**config.mk**
```make
export PLATFORM = asap7
export DESIGN_NAME = credit_sender
export DESIGN_NICKNAME = d
export VERILOG_FILES = /design/src/rtl/credit_pkg.sv /design/src/rtl/credit_counter.sv /design/src/rtl/credit_sender.sv
export SDC_FILE = /design/constraint.sdc
export NUM_CORES = 1
export LEC_CHECK = 0
export BUFFER_PORTS_ARGS = -buffer_cell BUFx2_ASAP7_75t_R
export CAP_MARGIN = 30
export CORE_ASPECT_RATIO = 0.75
export CORE_MARGIN = 2
export CORE_UTILIZATION = 35
export CORNER = BC
export DETAILED_ROUTE_END_ITERATION = 10
export PLACE_DENSITY = 0.73
export REMOVE_ABC_BUFFERS = 1
export SYNTH_ARGS = -nofsm -noshare
export SYNTH_HDL_FRONTEND = slang
export SYNTH_SLANG_ARGS = --single-unit
```
**constraint.sdc**
```tcl
# times in ps, capacitances in fF
create_clock -name clk -period 200 [get_ports clk]
set_input_delay 20 -clock clk [delete_from_list [all_inputs] [get_ports clk]]
set_output_delay 20 -clock clk [all_outputs]
set_load 10 [all_outputs]
```
**src/rtl/credit_pkg.sv**
```systemverilog
// Shared types and default sizing for the credit-based link sender.
package credit_pkg;

  typedef enum logic [1:0] {
    SND_RESET = 2'd0,
    WAIT_RX   = 2'd1,
    ACTIVE    = 2'd2
  } snd_state_e;

  localparam int DEF_WIDTH       = 8;
  localparam int DEF_MAX_CREDITS = 4;

endpackage

```
**src/rtl/credit_counter.sv**
```systemverilog
// Credit bookkeeping: inc/dec with saturation, clear, and a sticky overflow flag.
module credit_counter #(
  parameter int MAX_CREDITS = 4,
  parameter int CW          = $clog2(MAX_CREDITS + 1)
) (
  input  logic          clk,
  input  logic          rst_n,
  input  logic          inc,
  input  logic          dec,
  input  logic          clear,
  output logic [CW-1:0] count,
  output logic          overflow
);

  localparam logic [CW-1:0] MAXC = CW'(MAX_CREDITS);

  always_ff @(posedge clk or negedge rst_n) begin
    if (!rst_n) begin
      count    <= '0;
      overflow <= 1'b0;
    end else if (clear) begin
      count <= '0;
    end else if (inc && !dec) begin
      if (count == MAXC) overflow <= 1'b1;
      else               count    <= count + 1'b1;
    end else if (dec && !inc) begin
      // dec is only ever asserted with a nonzero count; guard anyway
      if (count != '0) count <= count - 1'b1;
    end
  end

endmodule

```
**src/rtl/credit_sender.sv**
```systemverilog
// Credit-based link sender: handshake with receiver reset, spend one credit per beat.
module credit_sender
  import credit_pkg::*;
#(
  parameter int WIDTH       = DEF_WIDTH,
  parameter int MAX_CREDITS = DEF_MAX_CREDITS
) (
  input  logic                             clk,
  input  logic                             rst_n,
  input  logic                             in_valid,
  output logic                             in_ready,
  input  logic [WIDTH-1:0]                 in_data,
  output logic                             push_valid,
  output logic [WIDTH-1:0]                 push_data,
  input  logic                             push_credit,
  output logic                             push_credit_stall,
  input  logic                             credit_stall,
  output logic                             push_sender_in_reset,
  input  logic                             push_receiver_in_reset,
  output logic [$clog2(MAX_CREDITS+1)-1:0] credit_count,
  output logic                             credit_available,
  output logic                             credit_overflow
);

  snd_state_e state, state_nxt;
  logic       fire, credit_inc, link_drop;

  always_ff @(posedge clk or negedge rst_n) begin
    if (!rst_n) state <= SND_RESET;
    else        state <= state_nxt;
  end

  always_comb begin
    state_nxt = state;
    case (state)
      SND_RESET: state_nxt = WAIT_RX;
      WAIT_RX:   if (!push_receiver_in_reset) state_nxt = ACTIVE;
      ACTIVE:    if (push_receiver_in_reset)  state_nxt = WAIT_RX;
      default:   state_nxt = SND_RESET;
    endcase
  end

  assign credit_available     = (state == ACTIVE) && (credit_count != '0);
  assign in_ready             = credit_available;
  assign fire                 = in_valid & in_ready;
  assign push_sender_in_reset = (state == SND_RESET);
  assign push_credit_stall    = credit_stall;

  // Receiver dropping into reset while ACTIVE flushes credits and the beat on that edge.
  assign link_drop  = (state == ACTIVE) & push_receiver_in_reset;
  assign credit_inc = push_credit & (state != SND_RESET) & ~push_receiver_in_reset;

  credit_counter #(
    .MAX_CREDITS (MAX_CREDITS)
  ) u_cnt (
    .clk      (clk),
    .rst_n    (rst_n),
    .inc      (credit_inc),
    .dec      (fire),
    .clear    (link_drop),
    .count    (credit_count),
    .overflow (credit_overflow)
  );

  always_ff @(posedge clk or negedge rst_n) begin
    if (!rst_n) begin
      push_valid <= 1'b0;
      push_data  <= '0;
    end else begin
      push_valid <= fire & ~link_drop;
      if (fire & ~link_drop) push_data <= in_data;
    end
  end

endmodule

```
==> results of run 1 <==
==> how the worst max path moves through the flow <==
stage                               startpoint                         end  slack (ps)  cells after the start
floorplan                 state[1]$_DFFE_PN0P_  u_cnt.count[2]$_DFFE_PN0P_         -19                      9
global placement          state[0]$_DFFE_PN0P_  u_cnt.count[2]$_DFFE_PN0P_        -0.3                      8
detailed placement        state[0]$_DFFE_PN0P_  u_cnt.count[2]$_DFFE_PN0P_          -7                      8
CTS                 u_cnt.count[2]$_DFFE_PN0P_  u_cnt.count[2]$_DFFE_PN0P_        -0.7                      8
global route        u_cnt.count[1]$_DFFE_PN0P_  u_cnt.count[2]$_DFFE_PN0P_          -7                      9
finish                    state[0]$_DFFE_PN0P_  u_cnt.count[2]$_DFFE_PN0P_          -3                      9
==> metal layers <==
layer  GRT usage (%)  part of all wire, %  up-vias
M3              7.07                   47       82
M6                 0                    0        0
M4              2.45                   14       23
M1                 -                    -      412
M7                 0                    0        -
M5              1.55                  5.4        0
M2              6.44                   33      536
==> state kept, by name, indices dropped and copies added (netlist names) <==
register	count
push_data	8
u_cnt.overflow	1
state	2
push_valid	1
u_cnt.count	3
==> logic make-up after synthesis <==
family          Yosys count  synth area share [%]
compound gates           19                  15.3
buf+inv                  27                  12.1
flops                    15                  45.5
other cells               1                 0.350
fa+ha+maj                 1                  1.63
xor+xnor                  1                  1.28
simple gates             32                  23.9
==> timing repair <==
| item | CTS | global route |
|---|---|---|
| resized for setup | 1 | 1 |
| hold buffers | 1 | 1 |
| setup buffers | 4 | 3 |
| endpoints found under the hold margin | 15 | 1 |
| setup endpoints to repair | 1 | 2 |
| pin swaps | 7 | 4 |
==> critical path, delay by kind of cell (launching register included) <==
kind / cells / cell delay (ps)
and+or+nand+nor: 4 / 61
adders and majority gates: 1 / 25
buffers and inverters: 1 / 10
DFF: 1 / 55
AOI/OAI and AO/OA: 3 / 40
==> where the power goes <==
group	switching [mW]	internal [mW]	leakage [nW]
logic	0.325	0.217	7.34
registers	0.0233	0.162	1.69
clock network	0.0395	0.0539	0.359
total	0.388	0.433	9.39
==> placed cells by master, fill, tap and decap left out <==
cell                     Yosys  layout
OR4x1_ASAP7_75t_R            1       1
AO21x1_ASAP7_75t_R          13      13
NAND2x2_ASAP7_75t_R          1       2
TIEHIx1_ASAP7_75t_R          1      15
INVx1_ASAP7_75t_R           19      19
INVx3_ASAP7_75t_R            2       2
AOI21x1_ASAP7_75t_R          2       2
OR2x2_ASAP7_75t_R            1       1
AND2x2_ASAP7_75t_R           5       5
NAND2x1_ASAP7_75t_R          3       2
BUFx2_ASAP7_75t_R            3      33
OAI21x1_ASAP7_75t_R          1       1
AO32x1_ASAP7_75t_R           1       1
BUFx12_ASAP7_75t_R           0       1
OA21x2_ASAP7_75t_R           1       1
BUFx3_ASAP7_75t_R            2      18
AND4x1_ASAP7_75t_R           2       2
DFFASRHQNx1_ASAP7_75t_R     15      15
NAND3x1_ASAP7_75t_R          1       1
XOR2x2_ASAP7_75t_R           1       1
BUFx4f_ASAP7_75t_R           0       1
AND3x2_ASAP7_75t_R           1       1
FAx1_ASAP7_75t_R             1       1
AOI221x1_ASAP7_75t_R         1       1
OR3x1_ASAP7_75t_R            5       5
AND3x1_ASAP7_75t_R          12      12
==> final cells by class <==
class,instances,share of cell area (%)
clock buffers,4,2.51
inverters,21,5.42
multi-input cells,53,29.5
flip-flops and latches,15,31.6
well taps,36,5.83
tie cells,15,3.64
repair buffers,49,21.5
==> flow_summary.yaml, run 1 <==
finish:
  layout-drive-gt1-share_pct: 42.0
  finish.net_count: 173
  seq_area_um2: 5.69
  layout.cell_area.non_filler_um2: 18.0
  multiInputGateArea_um2: 5.32
  layout-area-overhead-vs-synth_pct: 44.1
  diodes: 0
  filler_cell_count: 185
  final_util_pct: 54.5
  fin_cells: 193
logic_synthesis:
  synthFlopType: "DFFASRHQNx1_ASAP7_75t_R"
  ys_async_sr_fraction_pct: 100
  ys_top_cells_by_count: "INVx1_ASAP7_75t_R (19), DFFASRHQNx1_ASAP7_75t_R (15), AO21x1_ASAP7_75t_R (13)"
  syn-cell-area_um2: 12.5
  synth_top_cell_by_area: "DFFASRHQNx1_ASAP7_75t_R"
  synthesis.yosys.warnings: 1
  netlist_top_cells_area: "DFFASRHQNx1_ASAP7_75t_R (45%), AO21x1_ASAP7_75t_R (9.1%), AND3x1_ASAP7_75t_R (8.4%)"
  synthMostInstantiatedCell: "INVx1_ASAP7_75t_R"
  ys_seq_elements: 15
  post-synth-top-area-fraction_pct: 45.5
  ys_seq_area_share_pct: 45.5
  synthesis.area_per_instance_um2: 0.130
  synthCells: 96
  unique_cell_type_count_in_the_yosys_netlist: 25
timing:
  final_tns_setup_ps: -2.85
  clock_skew_ps: 2.02
  finalCriticalPeriod_ps: 203
  drv_slew: 0
  layout_worst_path_cycle_share_pct: 101
  setup_viol_count_final: 1
  rsz_0062_raised_after_global_routing: "yes"
  postLayoutSetupSlackWorst_ps: -2.85
  finalHoldViolCount: 0
  slew-limit-headroom_pct: 84.4
  fmax_mhz: 4930
  tightest_slew_ps: 50.0
  finalHoldWorstSlack_ps: 6.24
hold_path:
  holdCritStartpoint: "in_data[7]"
  hp-class: "primary input to flop"
  timing.hold.worst_path_depth: 3
  worstHoldEndpoint: "push_data[7]$_DFFE_PN0P_"
cts:
  cts_tree: "done"
  clk_pin_slew_ps: 21
  tritoncts_num_sinks: 15
  cts-buffers-inserted: 3
  worstSkewPairLatency_ps: 32
  cts_buffer_depth: 2
  cts.root.buffer_cell: "BUFx2_ASAP7_75t_R"
  ctsHtreeMaxLevel: 1
floorplanning:
  floorplan.rows: 18
  initial_utilization_pct: 37.8
  ioPinCount: 31
  die_x_um: 10.9
  fp.dieH_um: 9.18
  floorplan.core_area_um2: 33.1
  dieArea_um2: 100
drt:
  drt_iter0_drc: 13
  wl_per_cell_um: 1.52
  detail_route.drc_violations: 0
  detail-route-antenna-nets: 0
  wl_m2_um: 96
  via_density_per_instance: 5.46
  detailroute.wirelength.m3_um: 138
  postRouteWirelength_um: 294
  firstDrtPassIters: 2
  num_vias: 1053
  route.m4.wl_um: 42
placement:
  finalWeightedCongestion: 0.529
  place_area_um2: 16.7
  numPlacedInstances: 180
  dpl.hpwl_um: 238
  dpl_worst_slack_ps: -7.39
  io_buffer_count: 28
global_route:
  grt_pass1_vias: 999
  grt_start_max_net_pins: 16
  global_route.usage.total_pct: 3.58
  grt-ovfl-total: 0
  grt_first_pass_wirelength_um: 470
setup_path:
  critPathSlowestCell: "DFFASRHQNx1_ASAP7_75t_R"
  rrSetupSlack_ps: -3
  worst-path-max-fanout: 3
  r2r_end: "u_cnt.count[2]$_DFFE_PN0P_"
  critical_path_arrival_ps: 224
  crit-reg2reg-launch: "state[0]$_DFFE_PN0P_"
  r2r.worst_path.cells: 9
  critical_path_sink_type: "flop"
  worstSetupStartpointType: "flop"
  crit_type: "flop to flop"
  crit_path_cell_trace: "AOI21x1 > AND2x2 > NAND2x2 > FAx1 > INVx1 > AND3x1 > OR2x2 > AO21x1 > OAI21x1"
  worst_ep_required_time_ps: 222
  slowest_delay_ps: 55
power_and_ir_drop:
  ir_worst_vdd_mv: 6.88
  final_total_power_uw: 821
  power.static_leakage_nw: 9.39
  power-per-cell-area_nw_per_um2: 45500
outcome:
  outcome: "complete, but fails checks"
  violations: "negative setup slack"
flow_run:
  maxCapViolations: 0
No activity file was read; power rests on OpenSTA's default activity.
==> inputs of run 2 (changes only) <==
- CORE_MARGIN: 2 -> default
- SETUP_SLACK_MARGIN: default -> 40.0
==> flow_summary.yaml, run 2 (synthesis gave the netlist of run 1 again) <==
placement:
  dpl.hpwl_um: 204
  finalWeightedCongestion: 0.515
  dpl_worst_slack_ps: -6.84
  io_buffer_count: 28
  numPlacedInstances: 180
finish:
  largest-register: "push_data"
  largest_reg_flops: 8
  final_util_pct: 59.0
  diodes: 0
  layout-drive-gt1-share_pct: 46.6
  final_cell_mix: "BUFx2_ASAP7_75t_R (26), INVx1_ASAP7_75t_R (15), BUFx3_ASAP7_75t_R (15), DFFASRHQNx1_ASAP7_75t_R (15), TIEHIx1_ASAP7_75t_R (15)"
  layout-area-overhead-vs-synth_pct: 57.1
  reg_top3: "push_data: 8 flops, u_cnt.count: 3 flops, state: 2 flops"
  multiInputGateArea_um2: 5.66
  most_common_library_cell_in_the_layout_ignoring_fill_and_taps: "BUFx2_ASAP7_75t_R"
  finish.net_count: 177
  fin_cells: 197
  seq_area_um2: 5.69
  filler_cell_count: 172
timing:
  finalHoldWorstSlack_ps: 1.27
  clock_skew_ps: 2.17
  finalCriticalPeriod_ps: 209
  setup_viol_count_final: 1
  slew-limit-headroom_pct: 84.9
  layout_worst_path_cycle_share_pct: 104
  fmax_mhz: 4790
  finalHoldViolCount: 0
  rsz_0062_raised_after_global_routing: "yes"
  drv_slew: 0
  tightest_slew_ps: 48.3
  postLayoutSetupSlackWorst_ps: -8.66
setup_path:
  rrSetupSlack_ps: -9
  crit_start: "u_cnt.count[2]$_DFFE_PN0P_"
  r2r.worst_path.cells: 8
  critical_path_arrival_ps: 230
  critical_path.endpoint: "u_cnt.count[2]$_DFFE_PN0P_"
  crit-reg2reg-launch: "u_cnt.count[2]$_DFFE_PN0P_"
  r2r_end: "u_cnt.count[2]$_DFFE_PN0P_"
  crit_type: "flop to flop"
  critical_path_sink_type: "flop"
  worstSetupStartpointType: "flop"
  worst-path-max-fanout: 3
  worst_ep_required_time_ps: 221
floorplanning:
  floorplan.rows: 18
  ioPinCount: 31
  fp.dieH_um: 7.18
  dieArea_um2: 63.9
  initial_utilization_pct: 37.5
  floorplan.core_area_um2: 33.3
  die_x_um: 8.90
outcome:
  outcome: "complete, but fails checks"
  violations: "negative setup slack"
drt:
  drt_iter0_drc: 24
  detail-route-antenna-nets: 0
  wl_per_cell_um: 1.50
  route.m4.wl_um: 34
  firstDrtPassIters: 2
  wl_m2_um: 97
  detail_route.drc_violations: 0
  via_density_per_instance: 5.57
  detailroute.wirelength.m3_um: 142
  postRouteWirelength_um: 295
  num_vias: 1097
cts:
  tritoncts_num_sinks: 15
  cts-buffers-inserted: 3
  clk_pin_slew_ps: 21
  ctsHtreeMaxLevel: 1
  cts.root.buffer_cell: "BUFx2_ASAP7_75t_R"
  worstSkewPairLatency_ps: 32
  cts_tree: "done"
  cts_buffer_depth: 2
global_route:
  grt_pass1_vias: 1087
  grt-ovfl-total: 0
  grt_first_pass_wirelength_um: 470
  grt_start_max_net_pins: 16
  global_route.usage.total_pct: 5.90
power_and_ir_drop:
  power.static_leakage_nw: 11.3
  power-per-cell-area_nw_per_um2: 47400
  ir_worst_vdd_mv: 7.39
flow_run:
  maxCapViolations: 0
hold_path:
  hp-class: "primary input to asynchronous set/reset pin"
[run 2: cell count changes in the layout (fill, tap and decap cells not counted), moves of 2 or more]
cell / delta
INVx1_ASAP7_75t_R: -4
BUFx6f_ASAP7_75t_R: +11
AND2x2_ASAP7_75t_R: -2
BUFx2_ASAP7_75t_R: -7
BUFx3_ASAP7_75t_R: -3
INVx2_ASAP7_75t_R: +3
AND2x4_ASAP7_75t_R: +2
[run 2: worst min-delay path by stage]
stage	end	slack, ps	cells past startpoint
floorplan	push_data[0]$_DFFE_PN0P_	3	0
global placement	state[0]$_DFFE_PN0P_	25	1
detailed placement	u_cnt.count[2]$_DFFE_PN0P_	26	1
CTS	state[0]$_DFFE_PN0P_	2	2
global route	state[0]$_DFFE_PN0P_	2	2
finish	state[0]$_DFFE_PN0P_	1	2
[run 2: critical path: stages (launching register included)]
cell and delay, ps:
DFFASRHQNx1_ASAP7_75t_R 46, AND3x2_ASAP7_75t_R 19, OR4x1_ASAP7_75t_R 30, NAND2x1_ASAP7_75t_R 18, FAx1_ASAP7_75t_R 23, AND4x1_ASAP7_75t_R 18, OR2x2_ASAP7_75t_R 16, AO21x1_ASAP7_75t_R 16
OAI21x1_ASAP7_75t_R 9
[run 2: where the power goes]
part	leakage, nW	internal (mW)	switching [mW]	total, mW
clock network	0.359	0.0539	0.0386	0.0925
logic	9.23	0.300	0.353	0.654
registers	1.69	0.162	0.0227	0.185
total	11.3	0.516	0.415	0.931
[run 2: per-layer routing]
layer | GRT usage, % | part of all wire (%) | up-vias
M1 | - | - | 421
M2 | 11.9 | 33 | 583
M3 | 12.0 | 48 | 69
M4 | 1.63 | 12 | 24
M5 | 3.51 | 6.8 | 0
M6 | 0 | 0 | 0
M7 | 0 | 0 | -
[run 2: layout make-up]
class / instances / area share, %
clock buffers: 4 / 2.30
repair buffers: 52 / 25.9
well taps: 36 / 5.34
inverters: 21 / 5.42
tie cells: 15 / 3.34
flip-flops and latches: 15 / 28.9
multi-input cells: 54 / 28.8
[run 2: what timing repair did]
| item | in CTS | in global routing |
|---|---|---|
| gates resized for setup | 24 | 16 |
| pin swaps | 9 | 15 |
| endpoints found under the hold margin | 15 | 0 |
| cloned | 2 | 0 |
| hold buffers | 1 | 0 |
| setup buffers | 7 | 3 |
| endpoints found under the setup margin | 17 | 18 |
[run 2: metrics by stage]
stage / instance area (um2) / setup TNS [ps] / total power, mW
floorplan: 12.6 / -19.2 / 0.559
detailed placement: 16.7 / -6.84 / 0.692
finish: 19.7 / -8.66 / 0.931
CTS: 18.8 / -5.67 / 0.872
global placement: 16.7 / 0 / 0.689
global route: 19.7 / -13.0 / 0.956
==> inputs of run 3 (changes only) <==
- REMOVE_ABC_BUFFERS: 1 -> default
- SKIP_CTS_REPAIR_TIMING: default -> 1
- SLEW_MARGIN: default -> 30
==> flow_summary.yaml, run 3 (synthesis gave the netlist of run 1 again) <==
cts:
  cts.root.buffer_cell: "BUFx2_ASAP7_75t_R"
  cts_buffer_depth: 2
  tritoncts_num_sinks: 15
  worstSkewPairLatency_ps: 32
  cts-buffers-inserted: 3
  ctsHtreeMaxLevel: 1
  cts_tree: "done"
  clk_pin_slew_ps: 20
placement:
  finalWeightedCongestion: 0.498
  io_buffer_count: 28
  dpl_worst_slack_ps: -10.1
  dpl.hpwl_um: 202
timing:
  finalCriticalPeriod_ps: 212
  setup_viol_count_final: 1
  layout_worst_path_cycle_share_pct: 106
  finalHoldWorstSlack_ps: 1.40
  postLayoutSetupSlackWorst_ps: -12.3
  final_tns_setup_ps: -12.3
  drv_slew: 0
  fmax_mhz: 4710
  slew-limit-headroom_pct: 84.4
  clock_skew_ps: 2.89
  tightest_slew_ps: 50.0
  rsz_0062_raised_after_global_routing: "yes"
  finalHoldViolCount: 0
floorplanning:
  die_x_um: 8.90
  floorplan.rows: 18
  fp.dieH_um: 7.18
  ioPinCount: 31
  initial_utilization_pct: 37.5
  floorplan.core_area_um2: 33.3
  dieArea_um2: 63.9
global_route:
  grt-ovfl-total: 0
  global_route.usage.total_pct: 5.28
  grt_pass1_vias: 994
  grt_first_pass_wirelength_um: 420
  grt_start_max_net_pins: 16
setup_path:
  worst-path-max-fanout: 5
  crit_type: "flop to flop"
  critical_path_sink_type: "flop"
  path_delay_family: "simple AND/OR/NAND/NOR gates"
  worst_ep_required_time_ps: 218
  critical_path_arrival_ps: 230
  crit_path_cell_trace: "INVx3 > OR4x1 > NAND2x2 > FAx1 > INVx1 > AND3x1 > AOI221x1 > OAI21x1"
  worstSetupStartpointType: "flop"
  critPathSlowestCell: "DFFASRHQNx1_ASAP7_75t_R"
  slowest_delay_ps: 59
  critical_path_buf_inv_count: 2
finish:
  largest-register: "push_data"
  final_cell_mix: "BUFx2_ASAP7_75t_R (29), INVx1_ASAP7_75t_R (16), BUFx3_ASAP7_75t_R (15), DFFASRHQNx1_ASAP7_75t_R (15), TIEHIx1_ASAP7_75t_R (15)"
  reg_top3: "push_data: 8 flops, u_cnt.count: 3 flops, state: 2 flops"
  layout-drive-gt1-share_pct: 43.9
  layout-area-overhead-vs-synth_pct: 48.7
  most_common_library_cell_in_the_layout_ignoring_fill_and_taps: "BUFx2_ASAP7_75t_R"
  finish.net_count: 173
  largest_reg_flops: 8
  diodes: 0
  filler_cell_count: 185
flow_run:
  maxCapViolations: 0
drt:
  wl_per_cell_um: 1.46
  drt_iter0_drc: 48
  num_vias: 1067
  detail-route-antenna-nets: 0
  via_density_per_instance: 5.53
  postRouteWirelength_um: 281
  detail_route.drc_violations: 0
  firstDrtPassIters: 2
power_and_ir_drop:
  power.static_leakage_nw: 10.2
  power-per-cell-area_nw_per_um2: 45200
  final_total_power_uw: 841
  ir_worst_vdd_mv: 7.18
outcome:
  outcome: "complete, but fails checks"
  violations: "negative setup slack"
hold_path:
  hp-class: "primary input to asynchronous set/reset pin"
==> run 3: cell count changes in the layout (fill, tap and decap cells not counted), sizes merged <==
cell  before  now
BUF       56   52
==> run 3: power by group <==
group          internal (mW)  total, mW  leakage, nW  switching [mW]
registers              0.163      0.188         1.69          0.0258
logic                  0.257      0.590         8.38           0.333
clock network         0.0267     0.0621        0.174          0.0355
total                  0.446      0.841         10.2           0.395
==> run 3: metal layers <==
layer | track usage [%] | up-vias | wire length, um | part of all wire [%]
M4 | 3.32 | 21 | 35 | 12
M5 | 2.31 | 0 | 13 | 4.6
M2 | 11.0 | 565 | 101 | 36
M1 | - | 413 | - | -
M6 | 0 | 0 | 0 | 0
M7 | 0 | - | 0 | 0
M3 | 9.58 | 68 | 130 | 46
==> run 3: through the flow <==
stage	util, %	std cells	cell area, um2
2_1_floorplan	-	110	13.2
3_3_place_gp	50.0	179	16.7
6_report	55.8	193	18.6
4_1_cts	50.9	183	17.0
5_1_grt	55.8	193	18.6
3_5_place_dp	50.0	179	16.7
==> run 3: area by class of cell <==
class / instances / area, um2 / share of cell area (%)
sequential: 15 / 5.69 / 30.6
multi-input combinational: 54 / 5.48 / 29.5
timing repair buffer: 48 / 4.42 / 23.7
tap: 36 / 1.05 / 5.64
inverter: 21 / 1.02 / 5.49
tie: 15 / 0.656 / 3.53
clock buffer: 4 / 0.292 / 1.57
==> run 3: final timing paths <==
check | from | endpoint | slack (ps) | cells past startpoint
max | state[0]$_DFFE_PN0P_ | u_cnt.count[2]$_DFFE_PN0P_ | -12 | 8
min | rst_n | state[0]$_DFFE_PN0P_ | 1 | 2
max reg2reg | state[0]$_DFFE_PN0P_ | u_cnt.count[2]$_DFFE_PN0P_ | -12 | 8
min reg2reg | u_cnt.overflow$_DFFE_PN0P_ | u_cnt.overflow$_DFFE_PN0P_ | 38 | 1
max in group asynchronous | rst_n | u_cnt.count[1]$_DFFE_PN0P_ | 185 | 2
min in group clk | in_data[2] | push_data[2]$_DFFE_PN0P_ | 7 | 3
==> run 3: worst reg2reg max path: cells and delay by family (launching register included) <==
kind            cells  stage delay [ps]
simple gates        3               68
flops               1               59
compound gates      2               30
fa+ha+maj           1               21
buf+inv             2               20
